<file path="src/rtl/data_mem_pkg.sv">
// data_mem_pkg: shared types and constants for the data memory controller.
//   mem_size_e  - access size encoding carried on req_size (2'b11 is illegal).
//   dmc_state_e - controller FSM states.
//   DEPTH       - default memory depth in bytes (SIZE * BYTE_WIDTH).
package data_mem_pkg;

    localparam int unsigned DEFAULT_SIZE       = 32;
    localparam int unsigned DEFAULT_BYTE_WIDTH = 8;
    localparam int unsigned DEPTH              = DEFAULT_SIZE * DEFAULT_BYTE_WIDTH;

    typedef enum logic [1:0] {
        SizeByte = 2'b00,
        SizeHalf = 2'b01,
        SizeWord = 2'b10
    } mem_size_e;

    typedef enum logic [1:0] {
        StIdle   = 2'b00,
        StAccess = 2'b01,
        StWrite  = 2'b10,
        StResp   = 2'b11
    } dmc_state_e;

endpackage

</file>
<file path="src/rtl/data_mem_ctrl_if.sv">
// data_mem_ctrl_if: two-port request/response bundle between requesters and the controller.
//   Index 0 is the core load/store unit, index 1 the debug/program loader.
//   req_valid/req_ready  - per-port handshake; req_ready is one-hot or zero.
//   req_write/size/unsigned/addr/wdata - request fields, held stable until ready.
//   rsp_valid            - one-cycle response pulse to the originating port.
//   rsp_err/rsp_rdata    - response payload, qualified by rsp_valid.
// Modports: master = requester side, slave = controller side.
interface data_mem_ctrl_if #(
    parameter int unsigned N = 32
);

    logic [1:0]          req_valid;
    logic [1:0]          req_ready;
    logic [1:0]          req_write;
    logic [1:0][1:0]     req_size;
    logic [1:0]          req_unsigned;
    logic [1:0][N-1:0]   req_addr;
    logic [1:0][N-1:0]   req_wdata;
    logic [1:0]          rsp_valid;
    logic                rsp_err;
    logic [N-1:0]        rsp_rdata;

    modport master (
        output req_valid, req_write, req_size, req_unsigned, req_addr, req_wdata,
        input  req_ready, rsp_valid, rsp_err, rsp_rdata
    );

    modport slave (
        input  req_valid, req_write, req_size, req_unsigned, req_addr, req_wdata,
        output req_ready, rsp_valid, rsp_err, rsp_rdata
    );

endinterface

</file>
<file path="src/rtl/rr_arbiter2.sv">
// rr_arbiter2: two-way round-robin arbiter.
//   clk, rst - clock and synchronous active-high reset.
//   req      - request vector.
//   advance  - a grant was consumed this cycle; updates the priority pointer.
//   grant    - combinational one-hot grant (zero when nothing requests).
// last_q holds the index of the most recently served port; it resets to 1 so
// port 0 wins the first tie.
module rr_arbiter2 (
    input  logic       clk,
    input  logic       rst,
    input  logic [1:0] req,
    input  logic       advance,
    output logic [1:0] grant
);

    logic last_q;

    always_comb begin
        grant = req;
        if (req == 2'b11) begin
            grant = last_q ? 2'b01 : 2'b10;
        end
    end

    always_ff @(posedge clk) begin
        if (rst) begin
            last_q <= 1'b1;
        end else if (advance) begin
            last_q <= grant[1];
        end
    end

endmodule

</file>
<file path="src/rtl/data_mem_ctrl.sv">
// data_mem_ctrl: arbitrated byte/half/word access controller for DataMemory.
//   clk, rst          - clock and synchronous active-high reset.
//   bus               - two-port request/response bundle (slave side).
//   mem_addr          - word address to the memory; 0 when idle or responding.
//   mem_write_enable  - memory write strobe (word store in ACCESS, RMW in WRITE).
//   mem_write_data    - memory write word; 0 when not writing.
//   mem_read_data     - combinational memory read word.
// Sub-word accesses use the top bytes of the word read at the byte address, so
// a byte store is read-modify-write over two cycles (ACCESS then WRITE).
module data_mem_ctrl
    import data_mem_pkg::*;
#(
    parameter int unsigned N          = 32,
    parameter int unsigned SIZE       = DEFAULT_SIZE,
    parameter int unsigned BYTE_WIDTH = DEFAULT_BYTE_WIDTH
) (
    input  logic           clk,
    input  logic           rst,
    data_mem_ctrl_if.slave bus,
    output logic [N-1:0]   mem_addr,
    output logic           mem_write_enable,
    output logic [N-1:0]   mem_write_data,
    input  logic [N-1:0]   mem_read_data
);

    localparam int unsigned MemDepth  = SIZE * BYTE_WIDTH;
    localparam int unsigned HalfWidth = 2 * BYTE_WIDTH;
    // Highest address whose full word still fits in the array.
    localparam logic [N-1:0] MaxAddr  = N'(MemDepth - 4);

    dmc_state_e state_q, state_d;

    logic          port_q;
    logic          write_q;
    mem_size_e     size_q;
    logic          uns_q;
    logic [N-1:0]  addr_q;
    logic [N-1:0]  wdata_q;
    logic          err_q;
    logic [N-1:0]  rdata_q;
    logic [N-1:0]  merge_q;

    logic [1:0]    grant;
    logic          sel;
    logic          accept;
    logic          req_bad;
    logic          we;
    logic [1:0]    rsp_valid;

    logic [BYTE_WIDTH-1:0] rd_byte;
    logic [HalfWidth-1:0]  rd_half;
    logic [N-1:0]          load_ext;
    logic [N-1:0]          merge;

    rr_arbiter2 u_arb (
        .clk     (clk),
        .rst     (rst),
        .req     (bus.req_valid),
        .advance (accept),
        .grant   (grant)
    );

    assign sel     = grant[1];
    assign accept  = (state_q == StIdle) && !rst && (bus.req_valid != 2'b00);
    assign req_bad = (bus.req_size[sel] == 2'b11) || (bus.req_addr[sel] > MaxAddr);

    assign bus.req_ready = (state_q == StIdle && !rst) ? grant : 2'b00;

    // Sub-word data always sits at the top of the word read at the byte address.
    assign rd_byte = mem_read_data[N-1 -: BYTE_WIDTH];
    assign rd_half = mem_read_data[N-1 -: HalfWidth];

    always_comb begin
        load_ext = mem_read_data;
        merge    = wdata_q;
        case (size_q)
            SizeByte: begin
                load_ext = {{(N-BYTE_WIDTH){rd_byte[BYTE_WIDTH-1] & ~uns_q}}, rd_byte};
                merge    = {wdata_q[BYTE_WIDTH-1:0], mem_read_data[N-BYTE_WIDTH-1:0]};
            end
            SizeHalf: begin
                load_ext = {{(N-HalfWidth){rd_half[HalfWidth-1] & ~uns_q}}, rd_half};
                merge    = {wdata_q[HalfWidth-1:0], mem_read_data[N-HalfWidth-1:0]};
            end
            default: ;
        endcase
    end

    always_comb begin
        state_d        = state_q;
        mem_addr       = '0;
        we             = 1'b0;
        mem_write_data = '0;
        rsp_valid      = 2'b00;
        bus.rsp_err    = 1'b0;
        bus.rsp_rdata  = '0;
        case (state_q)
            StIdle: begin
                if (accept) begin
                    state_d = req_bad ? StResp : StAccess;
                end
            end
            StAccess: begin
                mem_addr = addr_q;
                if (!write_q) begin
                    state_d = StResp;
                end else if (size_q == SizeWord) begin
                    we             = 1'b1;
                    mem_write_data = wdata_q;
                    state_d        = StResp;
                end else begin
                    state_d = StWrite;
                end
            end
            StWrite: begin
                mem_addr       = addr_q;
                we             = 1'b1;
                mem_write_data = merge_q;
                state_d        = StResp;
            end
            StResp: begin
                if (!rst) begin
                    rsp_valid[port_q] = 1'b1;
                    bus.rsp_err       = err_q;
                    bus.rsp_rdata     = rdata_q;
                end
                state_d = StIdle;
            end
            default: state_d = StIdle;
        endcase
    end

    // Reset in the same cycle drops any pending write.
    assign mem_write_enable = we & ~rst;
    assign bus.rsp_valid    = rsp_valid;

    always_ff @(posedge clk) begin
        if (rst) begin
            state_q <= StIdle;
        end else begin
            state_q <= state_d;
        end
    end

    always_ff @(posedge clk) begin
        if (rst) begin
            port_q  <= 1'b0;
            write_q <= 1'b0;
            size_q  <= SizeByte;
            uns_q   <= 1'b0;
            addr_q  <= '0;
            wdata_q <= '0;
            err_q   <= 1'b0;
            rdata_q <= '0;
            merge_q <= '0;
        end else begin
            if (accept) begin
                port_q  <= sel;
                write_q <= bus.req_write[sel];
                size_q  <= mem_size_e'(bus.req_size[sel]);
                uns_q   <= bus.req_unsigned[sel];
                addr_q  <= bus.req_addr[sel];
                wdata_q <= bus.req_wdata[sel];
                err_q   <= req_bad;
                rdata_q <= '0;
            end
            if (state_q == StAccess) begin
                if (write_q) begin
                    merge_q <= merge;
                end else begin
                    rdata_q <= load_ext;
                end
            end
        end
    end

endmodule
</file>
<file path="src/flat_wrapper.sv">
// flat-port wrapper written by rule: the top's interface ports become plain ports
module data_mem_ctrl_flat import data_mem_pkg::*;
#(
    parameter int unsigned N          = 32,
    parameter int unsigned SIZE       = DEFAULT_SIZE,
    parameter int unsigned BYTE_WIDTH = DEFAULT_BYTE_WIDTH
)
  (clk, rst, mem_addr, mem_write_enable, mem_write_data, mem_read_data, bus_req_valid, bus_req_write, bus_req_size, bus_req_unsigned, bus_req_addr, bus_req_wdata, bus_req_ready, bus_rsp_valid, bus_rsp_err, bus_rsp_rdata);
  data_mem_ctrl_if #(.N(N)) bus_i ();
  input  logic clk;
  input  logic rst;
  output logic [N-1:0] mem_addr;
  output logic mem_write_enable;
  output logic [N-1:0] mem_write_data;
  input  logic [N-1:0] mem_read_data;
  input wire logic [$bits(bus_i.req_valid)-1:0] bus_req_valid;
  input wire logic [$bits(bus_i.req_write)-1:0] bus_req_write;
  input wire logic [$bits(bus_i.req_size)-1:0] bus_req_size;
  input wire logic [$bits(bus_i.req_unsigned)-1:0] bus_req_unsigned;
  input wire logic [$bits(bus_i.req_addr)-1:0] bus_req_addr;
  input wire logic [$bits(bus_i.req_wdata)-1:0] bus_req_wdata;
  output wire logic [$bits(bus_i.req_ready)-1:0] bus_req_ready;
  output wire logic [$bits(bus_i.rsp_valid)-1:0] bus_rsp_valid;
  output wire logic [$bits(bus_i.rsp_err)-1:0] bus_rsp_err;
  output wire logic [$bits(bus_i.rsp_rdata)-1:0] bus_rsp_rdata;
  assign bus_i.req_valid = bus_req_valid;
  assign bus_i.req_write = bus_req_write;
  assign bus_i.req_size = bus_req_size;
  assign bus_i.req_unsigned = bus_req_unsigned;
  assign bus_i.req_addr = bus_req_addr;
  assign bus_i.req_wdata = bus_req_wdata;
  assign bus_req_ready = bus_i.req_ready;
  assign bus_rsp_valid = bus_i.rsp_valid;
  assign bus_rsp_err = bus_i.rsp_err;
  assign bus_rsp_rdata = bus_i.rsp_rdata;
  data_mem_ctrl #(.N(N), .SIZE(SIZE), .BYTE_WIDTH(BYTE_WIDTH)) u_core (.clk(clk), .rst(rst), .bus(bus_i), .mem_addr(mem_addr), .mem_write_enable(mem_write_enable), .mem_write_data(mem_write_data), .mem_read_data(mem_read_data));
endmodule
</file>
<file path="config.mk">
export PLATFORM = asap7
export DESIGN_NAME = data_mem_ctrl_flat
export DESIGN_NICKNAME = d
export VERILOG_FILES = /design/src/rtl/data_mem_pkg.sv /design/src/rtl/data_mem_ctrl_if.sv /design/src/rtl/rr_arbiter2.sv /design/src/rtl/data_mem_ctrl.sv /design/src/flat_wrapper.sv
export SDC_FILE = /design/constraint.sdc
export NUM_CORES = 1
export LEC_CHECK = 0
export ABC_CLOCK_PERIOD_IN_PS = 190
export BUFFER_PORTS_ARGS = -buffer_cell BUFx2_ASAP7_75t_R
export CELL_PAD_IN_SITES_DETAIL_PLACEMENT = 0
export CELL_PAD_IN_SITES_GLOBAL_PLACEMENT = 1
export CORE_MARGIN = 0.5
export CORE_UTILIZATION = 25
export CORNER = BC
export DETAILED_ROUTE_END_ITERATION = 16
export PLACE_DENSITY = 0.66
export SYNTH_ARGS = -nofsm -noshare
export SYNTH_HDL_FRONTEND = slang
export SYNTH_SLANG_ARGS = --single-unit
export TNS_END_PERCENT = 5
</file>
<file path="constraint.sdc">
# times in ps, capacitances in fF
create_clock -name clk -period 190 [get_ports clk]
set_input_delay 9.5 -clock clk [delete_from_list [all_inputs] [get_ports clk]]
set_output_delay 9.5 -clock clk [all_outputs]
set_load 2 [all_outputs]
</file>
After elaboration in Yosys (flattened, before gate mapping)

Index checks and enable logic that the tools add are counted.

Register bits: 137
Input port bits: 172
Output and inout bits: 102
Word-level logic and storage cells: 75

$lt $le $gt $ge: 4
Eq/ne operators: 8
Mux-type cells: 38
Bitwise logic cells: 4
Reductions and logical operators: 10

Operators with widths:

| operator              | number |
|---|---|
| $mux W32              | 12 |
| $pmux W32 S2          | 3 |
| $gt A32 B8 Y1 const B | 1 |
| $mux W2               | 10 |
| $eq A2 B2 Y1 const B  | 5 |
| $mux W1               | 10 |
| $pmux W2 S4           | 1 |
| $eq A2 B1 Y1 const B  | 2 |
| $logic_not A2 Y1      | 2 |
| $lt A1 B2 Y1 const B  | 2 |
| $logic_and A1 B1 Y1   | 3 |
| $and A1 B1 Y1         | 2 |
| $ne A2 B1 Y1 const B  | 1 |
| $not A1 Y1            | 2 |
| $pmux W1 S2           | 1 |
| $reduce_and A2 Y1     | 1 |
| $reduce_bool A2 Y1    | 1 |
| $reduce_or A2 Y1      | 1 |
| $demux W1 S1          | 1 |
| $ge A1 B1 Y1 const B  | 1 |
| $logic_not A1 Y1      | 1 |
| $logic_or A1 B1 Y1    | 1 |

Logic depth before layout (Yosys ltp)

Gate-level depths: netlist of the first run.

Word-level depth: 9
Depth in mapped cells: 10
Gate-level depth less buffers: 6

Modules after synthesis

From an unflattened synthesis of the first run, not the netlist that was laid out.

Cells, all modules: 993
Area total of the unflattened synthesis: 121.189 sq um

Modules (own cells, without submodules):

| module        | times used | cells each | area each (sq um) | sequential area each (sq um) |
|---|---|---|---|---|
| data_mem_ctrl | 1          | 986        | 120.358           | 39.658 |
| rr_arbiter2   | 1          | 7          | 0.831             | 0.292 |

Least setup slack after synthesis of the first run

No wires, ideal clock.

Path type: flip-flop to flip-flop
Start: register u_core.state_q[1]
End: register u_core.addr_q[20]
Library setup time: 15.0 ps
Arrival time: 178.1 ps
Data required time: 175.0 ps
Setup slack: -3.1 ps
Cell stages (with the launch flop): 11
Buffers on the path: 4
Clock period less this slack: 193.1 ps
Path through: DFFHQNx1 BUFx4f NAND2x2 NOR2x2 OA21x2 BUFx3 BUFx6f BUFx6f OR3x1 INVx1 AO21x2

Cells in the longest elaborated chain, start to end: 3

Ends and longest elaborated chain:

| element                          | RTL line             | source |
|---|---|---|
| start: declaration               | data_mem_ctrl.sv:31  | `dmc_state_e state_q, state_d;` |
| start signal: assignment         | data_mem_ctrl.sv:139 | `state_q <= StIdle;` |
| start signal: assignment         | data_mem_ctrl.sv:141 | `state_q <= state_d;` |
| $logic_not A2 Y1                 | data_mem_ctrl.sv:64  | `assign accept = (state_q == StIdle) && !rst && (bus.req_valid != 2'b00);` |
| $logic_and A1 B1 Y1 (2 in a row) | data_mem_ctrl.sv:64  |  |
| end signal: assignment           | data_mem_ctrl.sv:162 | `addr_q <= bus.req_addr[sel];` |
| end: declaration                 | data_mem_ctrl.sv:37  | `logic [N-1:0] addr_q;` |

Every way passes these cells.
A chain may end at the register's enable or synchronous reset.

Worst setup path after layout of the first run

Start: register u_core.state_q[1]
End: output port mem_write_data[10]

Cells in the longest elaborated chain, start to end: 2
Elaborated cells on any way between the ends: 3
Those cells by class: eq/ne: 2; mux: 1

Ends and longest elaborated chain:

| element                                             | RTL line            | source |
|---|---|---|
| $eq A2 B2 Y1 / $eq A2 B1 Y1 (equally long branches) | data_mem_ctrl.sv:97 | `case (state_q)` |
| $pmux W32 S2 (*)                                    | data_mem_ctrl.sv:97 |  |
| end: declaration                                    | flat_wrapper.sv:14  | `output logic [N-1:0] mem_write_data;` |

Every way passes the cells marked *; elsewhere a longest branch is shown, timed or not.

==> results of run 1 <==
[cell usage after synthesis, drive strengths merged]
cell type	number
AO21	177
DFFHQN	137
OR3	114
BUF	96
INV	88
AND2	83
NOR2	76
NAND2	50
AOI21	41
OA211	38
OAI22	32
AOI211	24
OA21	18
OR2	9
AO221	8
OR5	8
OR4	6
AND3	4
OAI21	3
AO32	2
AND4	1
AND5	1
AO222	1
OA33	1
XNOR2	1
[timing repair]
item	CTS	global route
setup endpoints to repair	130	173
setup buffers	3	1
cloned	1	0
pin swaps	7	24
endpoints found under the hold margin	129	60
resized for setup	90	9
hold buffers	292	88
[cell families after synthesis]
kind of cell	synth area share, %
flops	33.23
xor+xnor	0.1334
simple gates	26.02
compound gates	31.19
buf+inv	9.424
[power breakdown]
part	switching, W	internal [W]
combinational	0.000634	0.000696
clock	0.000601	0.00114
sequential	0.000113	0.00129
[metal layers]
metal  wire, um  share of wire, %  vias to the layer above
M1            -                 -                     4796
M2         1560                40                     6216
M3         1958                50                      629
M4          328               8.3                      140
M5          101               2.6                        0
M6            0                 0                        0
M7            0                 0                        -
[area by class of cell]
type	count	area share [%]
clock buffers	21	3.851
repair buffers	721	31.17
flip-flops and latches	137	21.82
multi-input cells	698	37.64
well taps	162	2.578
clock inverters	11	0.8276
inverters	88	2.117
[metrics by stage]
stage | hold WS [ps] | worst slack [ps] | total power (W) | TNS (ps) | instance area, um2
3_5_place_dp | 32.64 | -2.699 | 0.002528 | -11.94 | 144.3
5_1_grt | 0.05981 | -50.61 | 0.004591 | -4528 | 183.2
4_1_cts | -13.10 | -49.07 | 0.004426 | -4108 | 176.2
3_3_place_gp | 33.28 | -1.366 | 0.002525 | -1.965 | 144.3
6_report | -1.442 | -41.19 | 0.004471 | -3414 | 183.2
2_1_floorplan | 20.44 | 0.3153 | 0.002247 | 0 | 120.5
[worst reg2reg max path: stages (launching register included)]
cell and delay (ps):
DFFHQNx2 45, BUFx6f 17, NAND2x2 10, NOR2x2 8, OA21x2 17, BUFx6f 18
BUFx6f 24, OR3x1 24, INVx1 7, AO21x1 11
[final timing paths]
path | start | endpoint | slack [ps] | cells past startpoint
worst max register to register | u_core.state_q[0]$_SDFFE_PP0P_ | u_core.addr_q[27]$_SDFFE_PP0P_ | -0.3 | 9
worst max-delay path | u_core.state_q[1]$_SDFFE_PP0P_ | mem_write_data[10] | -41 | 6
worst min register to register | u_core.merge_q[30]$_SDFFE_PP0P_ | u_core.merge_q[30]$_SDFFE_PP0P_ | 42 | 1
worst min-delay path | mem_read_data[27] | u_core.rdata_q[27]$_SDFF_PP0_ | -1 | 6
[registers in the layout, summed over array words and instances (netlist names)]
| signal | flops |
|---|---|
| u_core.state_q | 2 |
| u_core.err_q | 1 |
| u_core.size_q | 2 |
| u_core.rdata_q | 32 |
| u_core.uns_q | 1 |
| u_core.addr_q | 32 |
| u_core.merge_q | 32 |
| u_core.write_q | 1 |
| u_core.u_arb.last_q | 1 |
| u_core.port_q | 1 |
| u_core.wdata_q | 32 |
[cell usage in the layout (no fill, tap or decap), types with 9 or more instances in the layout]
cell      instances
AND2x2           83
AO21x1          175
AOI211x1         24
AOI21x1          41
BUFx16f          16
BUFx2           579
BUFx3           110
BUFx6f           25
DFFHQNx1        135
INVx1            86
NAND2x1          49
NOR2x1           75
OA211x2          38
OA21x2           18
OAI22x1          32
OR2x2             9
OR3x1           112
==> metrics.md, run 1 <==
| Metric | Value |
|---|---|
| Num ports | 274 |
| Share of layout cells above drive strength 1 | 54.53% |
| Remaining antenna violation count | 0 |
| Hold Worst Slack | -1.442 ps |
| Critical Path AT | 222 ps |
| Die Span Y | 22.93 um |
| Later-pin clock latency in the skew report | 71 ps |
| Post-synthesis cell count | 1019 |
| CP startpoint kind | flip-flop |
| Hold Fails Final Rpt | 2 |
| Via Count | 11.78k |
| Overflow after GRT | 0 |
| GR Layer Usage M2 | 19.41% |
| CTS tree | built |
| Warnings from Yosys | 1 |
| Pwr dens | 24400 nW/um2 |
| Max Slew Vio Count | 0 |
| Worst path max stage delay | 41 ps |
| Area growth syn-to-layout | 52.42% |
| DR vias/cell | 6.410 |
| HPWL after DPL | 2814 um |
| Lkg Pwr | 119.1 nW |
| Routed len/inst | 2.149 um |
| Slew @ Worst Pin | 161.3 ps |
| WP data required | 181 ps |
| Crit share post-route | 121.7% |
| Yosys reg bits | 137 |
| Mapped Nets | 1191 |
| Achievable Freq | 4326 MHz |
| Diode count | 0 |
| Fin cells | 1838 |
| Number of distinct library cells after synthesis | 32 |
| Post-layout nets | 1835 |
| Routed Wire Length | 3949 um |
| Number of max-cap violations | 0 |
| Crit Path Max Fanout | 13 |
| Delay-heaviest family, CP | simple AND/OR/NAND/NOR gates |
| Core area | 478.3 um2 |
| Failing checks | negative hold slack, negative setup slack |
| Rows | 81 |
| Largest area contributor in the netlist | DFFHQNx1 |
| Maximum VDD drop | 9.502 mV |
| GR Util M4 | 3.431% |
| Initial Util | 25.13% |
| Tmin final | 231.2 ps |
| Status | finished with violations |
| GR Util M3 | 17.64% |
| Final setup margin | -41.19 ps |
| First-pass GRT wire length | 5796 um |
| Crit end category | output pin |
| Htree depth | 4 |
| Final design utilization | 38.31% |
| Sequential fraction of the synthesis area | 33.23% |
| Fillers | 2309 |
| Worst min path class | primary input to flip-flop |
| Placed Cells | 1421 |
| DIE AREA | 525.7 um2 |
| GPL Wtd Cong | 0.5493 |
| Clk pin slew, worst setup/hold paths | 10 ps |
| Critical-path top delay cell | DFFHQNx1 |
| Drt initial violations | 276 |
| CTS Sinks | 137 |
| Setup Crit Path Kind | flip-flop to output pin |
| Drt drc | 0 |
| CP cell instances | INVx2, OR3x1, OR3x2, BUFx6f, OAI22x1, BUFx3 |
| Drt pass-1 iters | 6 |
| Post-synth top area share | 33.23% |
| Number of global-route vias before repair | 11.12k |
| Root Buffer Master | BUFx8 |
| Max transition margin | 49.60% |
| Buffers on Ports | 273 |
| Largest net degree at the start of global routing | 59 |
| Final setup violation count | 104 |
| Busiest layer in global routing | M2 |
| Clock skew | 18.18 ps |
| RSZ-0062 raised after global routing | yes |
| Syn_area_per_cell | 0.1180 um2 |
| Clock Path Buffers | 2 |
| Storage cell area | 39.98 um2 |
| Ranking of synthesized cells by area | DFFHQNx1 (33%), AO21x1 (13%), OR3x1 (8.3%), AND2x2 (6.0%), NOR2x1 (5.5%) |
| Die W | 22.93 um |
| Total GRT Usage | 8.719% |
| CTS buffer count | 17 |
| Syn Std Cell Area | 120.2 um2 |
| Crit path buf inv count | 3 |
| Multi-input gate area | 68.96 um2 |
No activity file was read; power rests on OpenSTA's default activity.
==> run 2: changes to the inputs <==
--- a/config.mk
+++ b/config.mk
@@ -10,11 +10,11 @@
 export CELL_PAD_IN_SITES_DETAIL_PLACEMENT = 0
 export CELL_PAD_IN_SITES_GLOBAL_PLACEMENT = 1
 export CORE_MARGIN = 0.5
-export CORE_UTILIZATION = 25
+export CORE_UTILIZATION = 37
 export CORNER = BC
 export DETAILED_ROUTE_END_ITERATION = 16
-export PLACE_DENSITY = 0.66
+export PLACE_DENSITY = 0.87
 export SYNTH_ARGS = -nofsm -noshare
 export SYNTH_HDL_FRONTEND = slang
 export SYNTH_SLANG_ARGS = --single-unit
-export TNS_END_PERCENT = 5
+export TNS_END_PERCENT = 30
==> metrics.md, run 2 (synthesized netlist as in run 1, its figures left out) <==
| Metric | Value |
|---|---|
| Status | finished with violations |
| Failing checks | negative setup slack |
| Crit Path Max Fanout | 8 (-5) |
| Tmin final | 239.2 ps (+7.973 ps) |
| Final setup TNS | -5680 ps (-2267 ps) |
| Max Slew Vio Count | 0 (unchanged) |
| Critical Path AT | 230 ps (+8 ps) |
| Crit end category | output pin |
| Total GRT Usage | 11.85% (+3.1 points) |
| Leading cell types in the layout, fill and taps excluded | BUFx2 (589), AO21x1 (175), DFFHQNx1 (134), OR3x1 (112), BUFx3 (111) |
| R2R depth | 8 (-1) |
| Maximum VDD drop | 8.875 mV (-6.6%) |
| Worst min path class | primary input to flip-flop |
| Commonest non-fill, non-tap cell in the layout | BUFx2 |
| Routed Wire Length | 3839 um (-2.8%) |
| Largest net degree at the start of global routing | 78 (+32%) |
| Worst hold path depth | 5 (-1) |
| Area growth syn-to-layout | 50.39% |
| Remaining antenna violation count | 0 (unchanged) |
| Htree depth | 4 (unchanged) |
| GPL Wtd Cong | 0.5822 (+6.0%) |
| CTS Sinks | 137 (unchanged) |
| Number of max-cap violations | 0 (unchanged) |
| Max transition margin | 59.63% (+10 points) |
| Diode count | 0 (unchanged) |
| Buffers on Ports | 273 (unchanged) |
| Num ports | 274 (unchanged) |
| Placed Cells | 1379 (-3.0%) |
| CP startpoint kind | flip-flop |
| Core area | 320.4 um2 (-33%) |
| Final setup margin | -49.16 ps (-7.973 ps) |
| DP Area | 142.0 um2 (-1.6%) |
| Later-pin clock latency in the skew report | 62 ps (-9 ps) |
| Via Count | 12.24k (+3.9%) |
| Number of global-route vias before repair | 11.22k (+0.89%) |
| CTS tree | built |
| Rows | 66 (-19%) |
| Clk pin slew, worst setup/hold paths | 11 ps (about the same) |
| Drt drc | 0 (unchanged) |
| Overflow after GRT | 0 (unchanged) |
| Initial Util | 37.51% (+12 points) |
| HPWL after DPL | 2444 um (-13%) |
| First-pass GRT wire length | 5539 um (-4.4%) |
| Lkg Pwr | 116.8 nW (-1.9%) |
| Crit share post-route | 125.9% (+4.2 points) |
| Root Buffer Master | BUFx4 |
| Worst path max stage delay | 44 ps (+3 ps) |
| Routed len/inst | 2.116 um (-1.5%) |
| CP cell instances | INVx2, OR3x1, OR3x2, BUFx6f, OAI22x1, BUFx3 |
| Post-layout nets | 1841 (+0.33%) |
| Post-route cell area | 180.8 um2 (-1.3%) |
| Die W | 19.02 um (-17%) |
| Hold Fails Final Rpt | 0 (-2) |
| Fin cells | 1814 (-1.3%) |
| DR vias/cell | 6.748 (+5.3%) |
| Critical-path top delay cell | DFFHQNx2 |
| Final setup violation count | 207 (+99%) |
| RSZ-0062 raised after global routing | yes |
| Pwr dens | 23290 nW/um2 (-4.6%) |
| Clock Path Buffers | 2 (unchanged) |
| WP data required | 181 ps (about the same) |
| Clock skew | 3.349 ps (-14.83 ps) |
| Slew @ Worst Pin | 129.2 ps (-32.11 ps) |
| CTS buffer count | 17 (unchanged) |
| Drt initial violations | 192 (-30%) |
| DIE AREA | 361.9 um2 (-31%) |
| Fillers | 1440 (-38%) |
| Setup Crit Path Kind | flip-flop to output pin |
| Drt pass-1 iters | 5 (-1) |
| Achievable Freq | 4181 MHz (-3.3%) |
| Die Span Y | 19.02 um (-17%) |
| Share of layout cells above drive strength 1 | 54.93% (+0.40 points) |
## run 2: path summary, 6_finish.rpt
| path | to | slack [ps] | start |
|---|---|---|---|
| max | mem_write_data[2] | -49 | u_core.state_q[1]$_SDFFE_PP0P_ |
| min | u_core.wdata_q[27]$_SDFFE_PP0P_ | 3 | bus_req_wdata[59] |
| max reg2reg | u_core.rdata_q[5]$_SDFF_PP0_ | -32 | u_core.state_q[1]$_SDFFE_PP0P_ |
| min reg2reg | u_core.merge_q[24]$_SDFFE_PP0P_ | 42 | u_core.merge_q[24]$_SDFFE_PP0P_ |
## run 2: where the power goes
group          internal [W]  switching, W
logic              0.000708      0.000641
clock network      0.000954      0.000507
registers           0.00129      0.000115
## run 2: metal layers
layer | wire (um) | up-vias | track usage (%)
M3 | 1950 | 927 | 24.78
M6 | 0 | 0 | 0
M2 | 1357 | 6366 | 26.02
M5 | 99 | 0 | 2.123
M1 | - | 4808 | -
M4 | 431 | 140 | 4.565
M7 | 0 | - | 0
## run 2: metrics by stage
step           power (W)  setup WS [ps]  hold WS [ps]  util (%)
2_1_floorplan   0.002247         0.3153         20.44         -
3_3_place_gp    0.002480         -3.557         37.05     44.31
3_5_place_dp    0.002486         -6.367         37.32     44.31
4_1_cts         0.004121         -46.87        -15.41     53.80
5_1_grt         0.004310         -54.75       -0.1849     56.42
6_report        0.004211         -49.16         2.519     56.42
## run 2: worst max-delay path, delay by kind of cell, from the launching register on
| kind | cells | cell delay (ps) |
|---|---|---|
| AND/OR/NAND/NOR | 2 | 57 |
| buffers and inverters | 3 | 46 |
| flip-flops | 1 | 44 |
| AO/OA/AOI/OAI | 1 | 15 |
## run 2: repair_timing
item	CTS	global route
gates cloned	4	3
pin swaps	31	10
hold endpoints to repair	129	67
hold buffers	286	104
setup buffers	4	2
endpoints found under the setup margin	122	215
gates resized for setup	101	14
## run 2: cell type report
type | count | area, um2 | area share, %
inverter | 88 | 3.878 | 2.145
tap | 132 | 3.849 | 2.129
sequential | 137 | 39.99 | 22.12
timing repair buffer | 727 | 56.93 | 31.49
multi-input combinational | 698 | 69.14 | 38.24
clock inverter | 6 | 0.8311 | 0.4597
clock buffer | 26 | 6.167 | 3.411
==> run 3: changes to the inputs <==
--- a/config.mk
+++ b/config.mk
@@ -16,5 +16,7 @@
 export PLACE_DENSITY = 0.87
 export SYNTH_ARGS = -nofsm -noshare
 export SYNTH_HDL_FRONTEND = slang
+export SYNTH_HIERARCHICAL = 1
+export SYNTH_MINIMUM_KEEP_SIZE = 0
 export SYNTH_SLANG_ARGS = --single-unit
 export TNS_END_PERCENT = 30
==> metrics.md, run 3 <==
| Metric | Value |
|---|---|
| Rows | 66 (unchanged) |
| Count leader, synth | DFFHQNx1 |
| Commonest non-fill, non-tap cell in the layout | BUFx2 |
| Worst path max stage delay | 45 ps (+2 ps) |
| GPL Wtd Cong | 0.5928 (+1.8%) |
| XOR/XNOR Fraction of Synth Area | 0% (-0.13 points) |
| Final setup TNS | -4724 ps (+956.0 ps) |
| Post-layout nets | 1738 (-5.6%) |
| Setup Crit Path Kind | flip-flop to output pin |
| HPWL after DPL | 2570 um (+5.1%) |
| Busiest layer in global routing | M2 |
| Clock Path Buffers | 2 (unchanged) |
| Number of distinct library cells after synthesis | 32 (unchanged) |
| Commonest cells in the netlist | DFFHQNx1 (137), AO21x1 (133), NAND2x1 (85) |
| GR Util M4 | 5.442% (+0.88 points) |
| RSZ-0062 raised after global routing | yes |
| Primary FF master, synth | DFFHQNx1 |
| Later-pin clock latency in the skew report | 61 ps (about the same) |
| Simple-Gate Fraction of Synth Area | 26.17% (+0.15 points) |
| DR vias/cell | 7.027 (+4.1%) |
| Failing checks | negative setup slack |
| Clock skew | 3.405 ps (+0.05551 ps) |
| Post-synthesis adder-cell area fraction | 0% (unchanged) |
| WL M2 | 1384 um (+2.0%) |
| Htree depth | 4 (unchanged) |
| Crit end category | output pin |
| Drt pass-1 iters | 4 (-1) |
| Lkg Pwr | 113.7 nW (-2.6%) |
| Routed len/inst | 2.215 um (+4.7%) |
| Leading cell types in the layout, fill and taps excluded | BUFx2 (517), DFFHQNx1 (134), AO21x1 (133), BUFx3 (94) |
| Place WS | -0.5264 ps (+5.841 ps) |
| Crit Path Max Fanout | 9 (+1) |
| CP cell instances | INVx3, OR3x1, OR3x2, BUFx10, OAI22x1, BUFx3 |
| Diode count | 0 (unchanged) |
| M4 WL post-DR | 473 um (+9.7%) |
| CTS buffer count | 17 (unchanged) |
| Compound-gate portion of the synthesized area | 31.87% (+0.67 points) |
| DIE AREA | 364.7 um2 (+0.78%) |
| P_sw | 0.001459 W (+16%) |
| Achievable Freq | 4201 MHz (+0.47%) |
| Root Buffer Master | BUFx4 |
| R2R Setup Slk | -15 ps (+17 ps) |
| M3 routed wirelength | 1816 um (-6.9%) |
| Largest area contributor in the netlist | DFFHQNx1 |
| Drt drc | 0 (unchanged) |
| Tmin final | 238.0 ps (-1.114 ps) |
| Gate power share | 38.1% (+6.1 points) |
| Number of max-cap violations | 0 (unchanged) |
| Crit share post-route | 125.3% (-0.59 points) |
| Buffers on Ports | 273 (unchanged) |
| WP data required | 181 ps (about the same) |
| Syn_area_per_cell | 0.1220 um2 (+3.5%) |
| Syn Std Cell Area | 121.2 um2 (+0.81%) |
| Hold path start | rst |
| Total GRT Usage | 12.09% (+0.24 points) |
| Area growth syn-to-layout | 44.72% |
| CTS tree | built |
| CP startpoint kind | flip-flop |
| Hold Worst Slack | 1.870 ps (-0.6489 ps) |
| Fillers | 1555 (+8.0%) |
| Yosys reg bits | 137 (unchanged) |
| Reg2reg start | u_core/state_q[1]$_SDFFE_PP0P_ |
| Clk pin slew, worst setup/hold paths | 12 ps (about the same) |
| Num ports | 274 (unchanged) |
| Mapped Nets | 1165 (-2.2%) |
| Worst hold path depth | 5 (unchanged) |
| Worst min path class | primary input to flip-flop |
| Die Span Y | 19.10 um (+0.39%) |
| Proportion of power drawn by the clock network | 27.6% (-7.1 points) |
| Pwr dens | 25260 nW/um2 (+8.5%) |
| Crit path buf inv count | 3 (unchanged) |
| Sequential fraction of the synthesis area | 32.96% (-0.27 points) |
| Main combinational cell family by area after synthesis | compound AO/OA/AOI/OAI gates |
| Min-Delay Endpoint | u_core/err_q$_SDFFE_PP0P_ |
| Remaining antenna violation count | 0 (unchanged) |
| Number of global-route vias before repair | 11.22k (unchanged) |
| Via Count | 12.02k (-1.8%) |
| Hold Fails Final Rpt | 0 (unchanged) |
| Max transition margin | 46.38% (-13 points) |
| Post-synth top area share | 32.96% (-0.27 points) |
| Asr flop ratio synth | 0% (unchanged) |
| Final setup margin | -48.05 ps (+1.114 ps) |
| RR Endpoint | u_core/rdata_q[1]$_SDFF_PP0_ |
| Warnings from Yosys | 34 (+33) |
| Sequential Power Share | 34.3% (+1.0 points) |
| R2R depth | 9 (+1) |
| Initial Util | 37.71% (+0.19 points) |
| Drt initial violations | 297 (+55%) |
| Maximum VDD drop | 7.095 mV (-20%) |
| Internal | 0.002971 W (+0.79%) |
| Share of layout cells above drive strength 1 | 56.78% (+1.8 points) |
| CTS Sinks | 137 (unchanged) |
| Final setup violation count | 190 (-8.2%) |
| GR Layer Usage M2 | 27.03% (+1.0 points) |
| Largest net degree at the start of global routing | 66 (-15%) |
| Post-synthesis cell count | 993 (-2.6%) |
| GR Util M3 | 23.88% (-0.90 points) |
| Overflow after GRT | 0 (unchanged) |
| Critical-path top delay cell | DFFHQNx2 |
| Slew @ Worst Pin | 171.6 ps (+42.42 ps) |
| First-pass GRT wire length | 5631 um (+1.7%) |
| Die W | 19.10 um (+0.39%) |
| Delay-heaviest family, CP | simple AND/OR/NAND/NOR gates |
| Max Slew Vio Count | 0 (unchanged) |
| Pwr Total | 0.004430 W (+5.2%) |
| Ranking of synthesized cells by area | DFFHQNx1 (33%), AO21x1 (9.6%), OA211x2 (8.0%), NAND2x1 (6.1%), AND2x2 (5.7%) |
| Core area | 321.4 um2 (+0.30%) |
| Switching share of power | 32.94% (+2.9 points) |
| Routed Wire Length | 3788 um (-1.3%) |
| Critical Path AT | 229 ps (about the same) |
| Status | finished with violations |
==> run 3: kinds of logic (layout without fill, tap and decap cells) <==
family                 count (synthesis)  in the layout
AOI/OAI and AO/OA                    344            344
buffers and inverters                155            740
DFF                                  137            137
and+or+nand+nor                      357            357
==> run 3: area by class of cell <==
type / count / area (um2) / share of cell area [%]
Clock buffer: 24 / 4.943 / 2.818
Clock inverter: 7 / 0.5978 / 0.3408
Inverter: 60 / 2.726 / 1.555
Multi-Input combinational cell: 701 / 70.89 / 40.42
Sequential cell: 137 / 39.99 / 22.80
Tap cell: 132 / 3.849 / 2.195
Timing Repair Buffer: 649 / 52.39 / 29.87
==> run 3: power by group through the flow <==
stage / Sequential (W) / Combinational [W] / Clock [W]
after floorplan: 0.00151 / 0.00111 / 0
after global placement: 0.00155 / 0.00138 / 0
after detailed placement: 0.00155 / 0.00139 / 0
after CTS: 0.00152 / 0.00165 / 0.00122
after global routing: 0.00153 / 0.00175 / 0.00126
final: 0.00152 / 0.00169 / 0.00122
==> run 3: metrics by stage <==
step                      utilization, %  std cells  instance area, um2
after floorplan                        -        993               121.2
after global placement             44.76       1364               143.9
after detailed placement           44.76       1364               143.9
after CTS                          53.79       1683               172.9
after global routing               54.57       1710               175.4
final                              54.57       1710               175.4
==> run 3: worst max-delay path by stage <==
stage | startpoint | end | slack, ps | cells past startpoint
finish | u_core/state_q[1]$_SDFFE_PP0P_ | mem_write_data[26] | -48 | 6
floorplan | u_core/u_arb/last_q$_SDFFE_PP1P_ | u_core/err_q$_SDFFE_PP0P_ | 1 | 7
CTS | u_core/state_q[1]$_SDFFE_PP0P_ | mem_write_data[7] | -46 | 6
global route | u_core/state_q[1]$_SDFFE_PP0P_ | mem_write_data[26] | -53 | 6
global placement | u_core/state_q[0]$_SDFFE_PP0P_ | u_core/wdata_q[11]$_SDFFE_PP0P_ | 3 | 7
detailed placement | u_core/state_q[0]$_SDFFE_PP0P_ | u_core/wdata_q[8]$_SDFFE_PP0P_ | -0.5 | 7
==> run 3: timing repair <==
item,in CTS,in global routing
endpoints found under the hold margin,126,24
cloned,2,3
endpoints found under the setup margin,101,224
gates resized for setup,94,12
pin swaps,32,9
setup buffers,5,0
hold buffers,281,24
==> run 3: per-layer routing <==
layer,up-vias,part of all wire [%]
M7,-,0
M6,0,0
M5,0,3.0
M4,139,12
M3,982,48
M2,6290,37
M1,4606,-
==> run 3: worst register-to-register path: stages (launching register included) <==
cell and delay, ps:
DFFHQNx2 46, BUFx3 19, BUFx6f 13, NAND2x2 10, NOR2x2 12, OAI21x1 12, INVx2 15, BUFx6f 20
OR3x1 34, AOI21x1 10
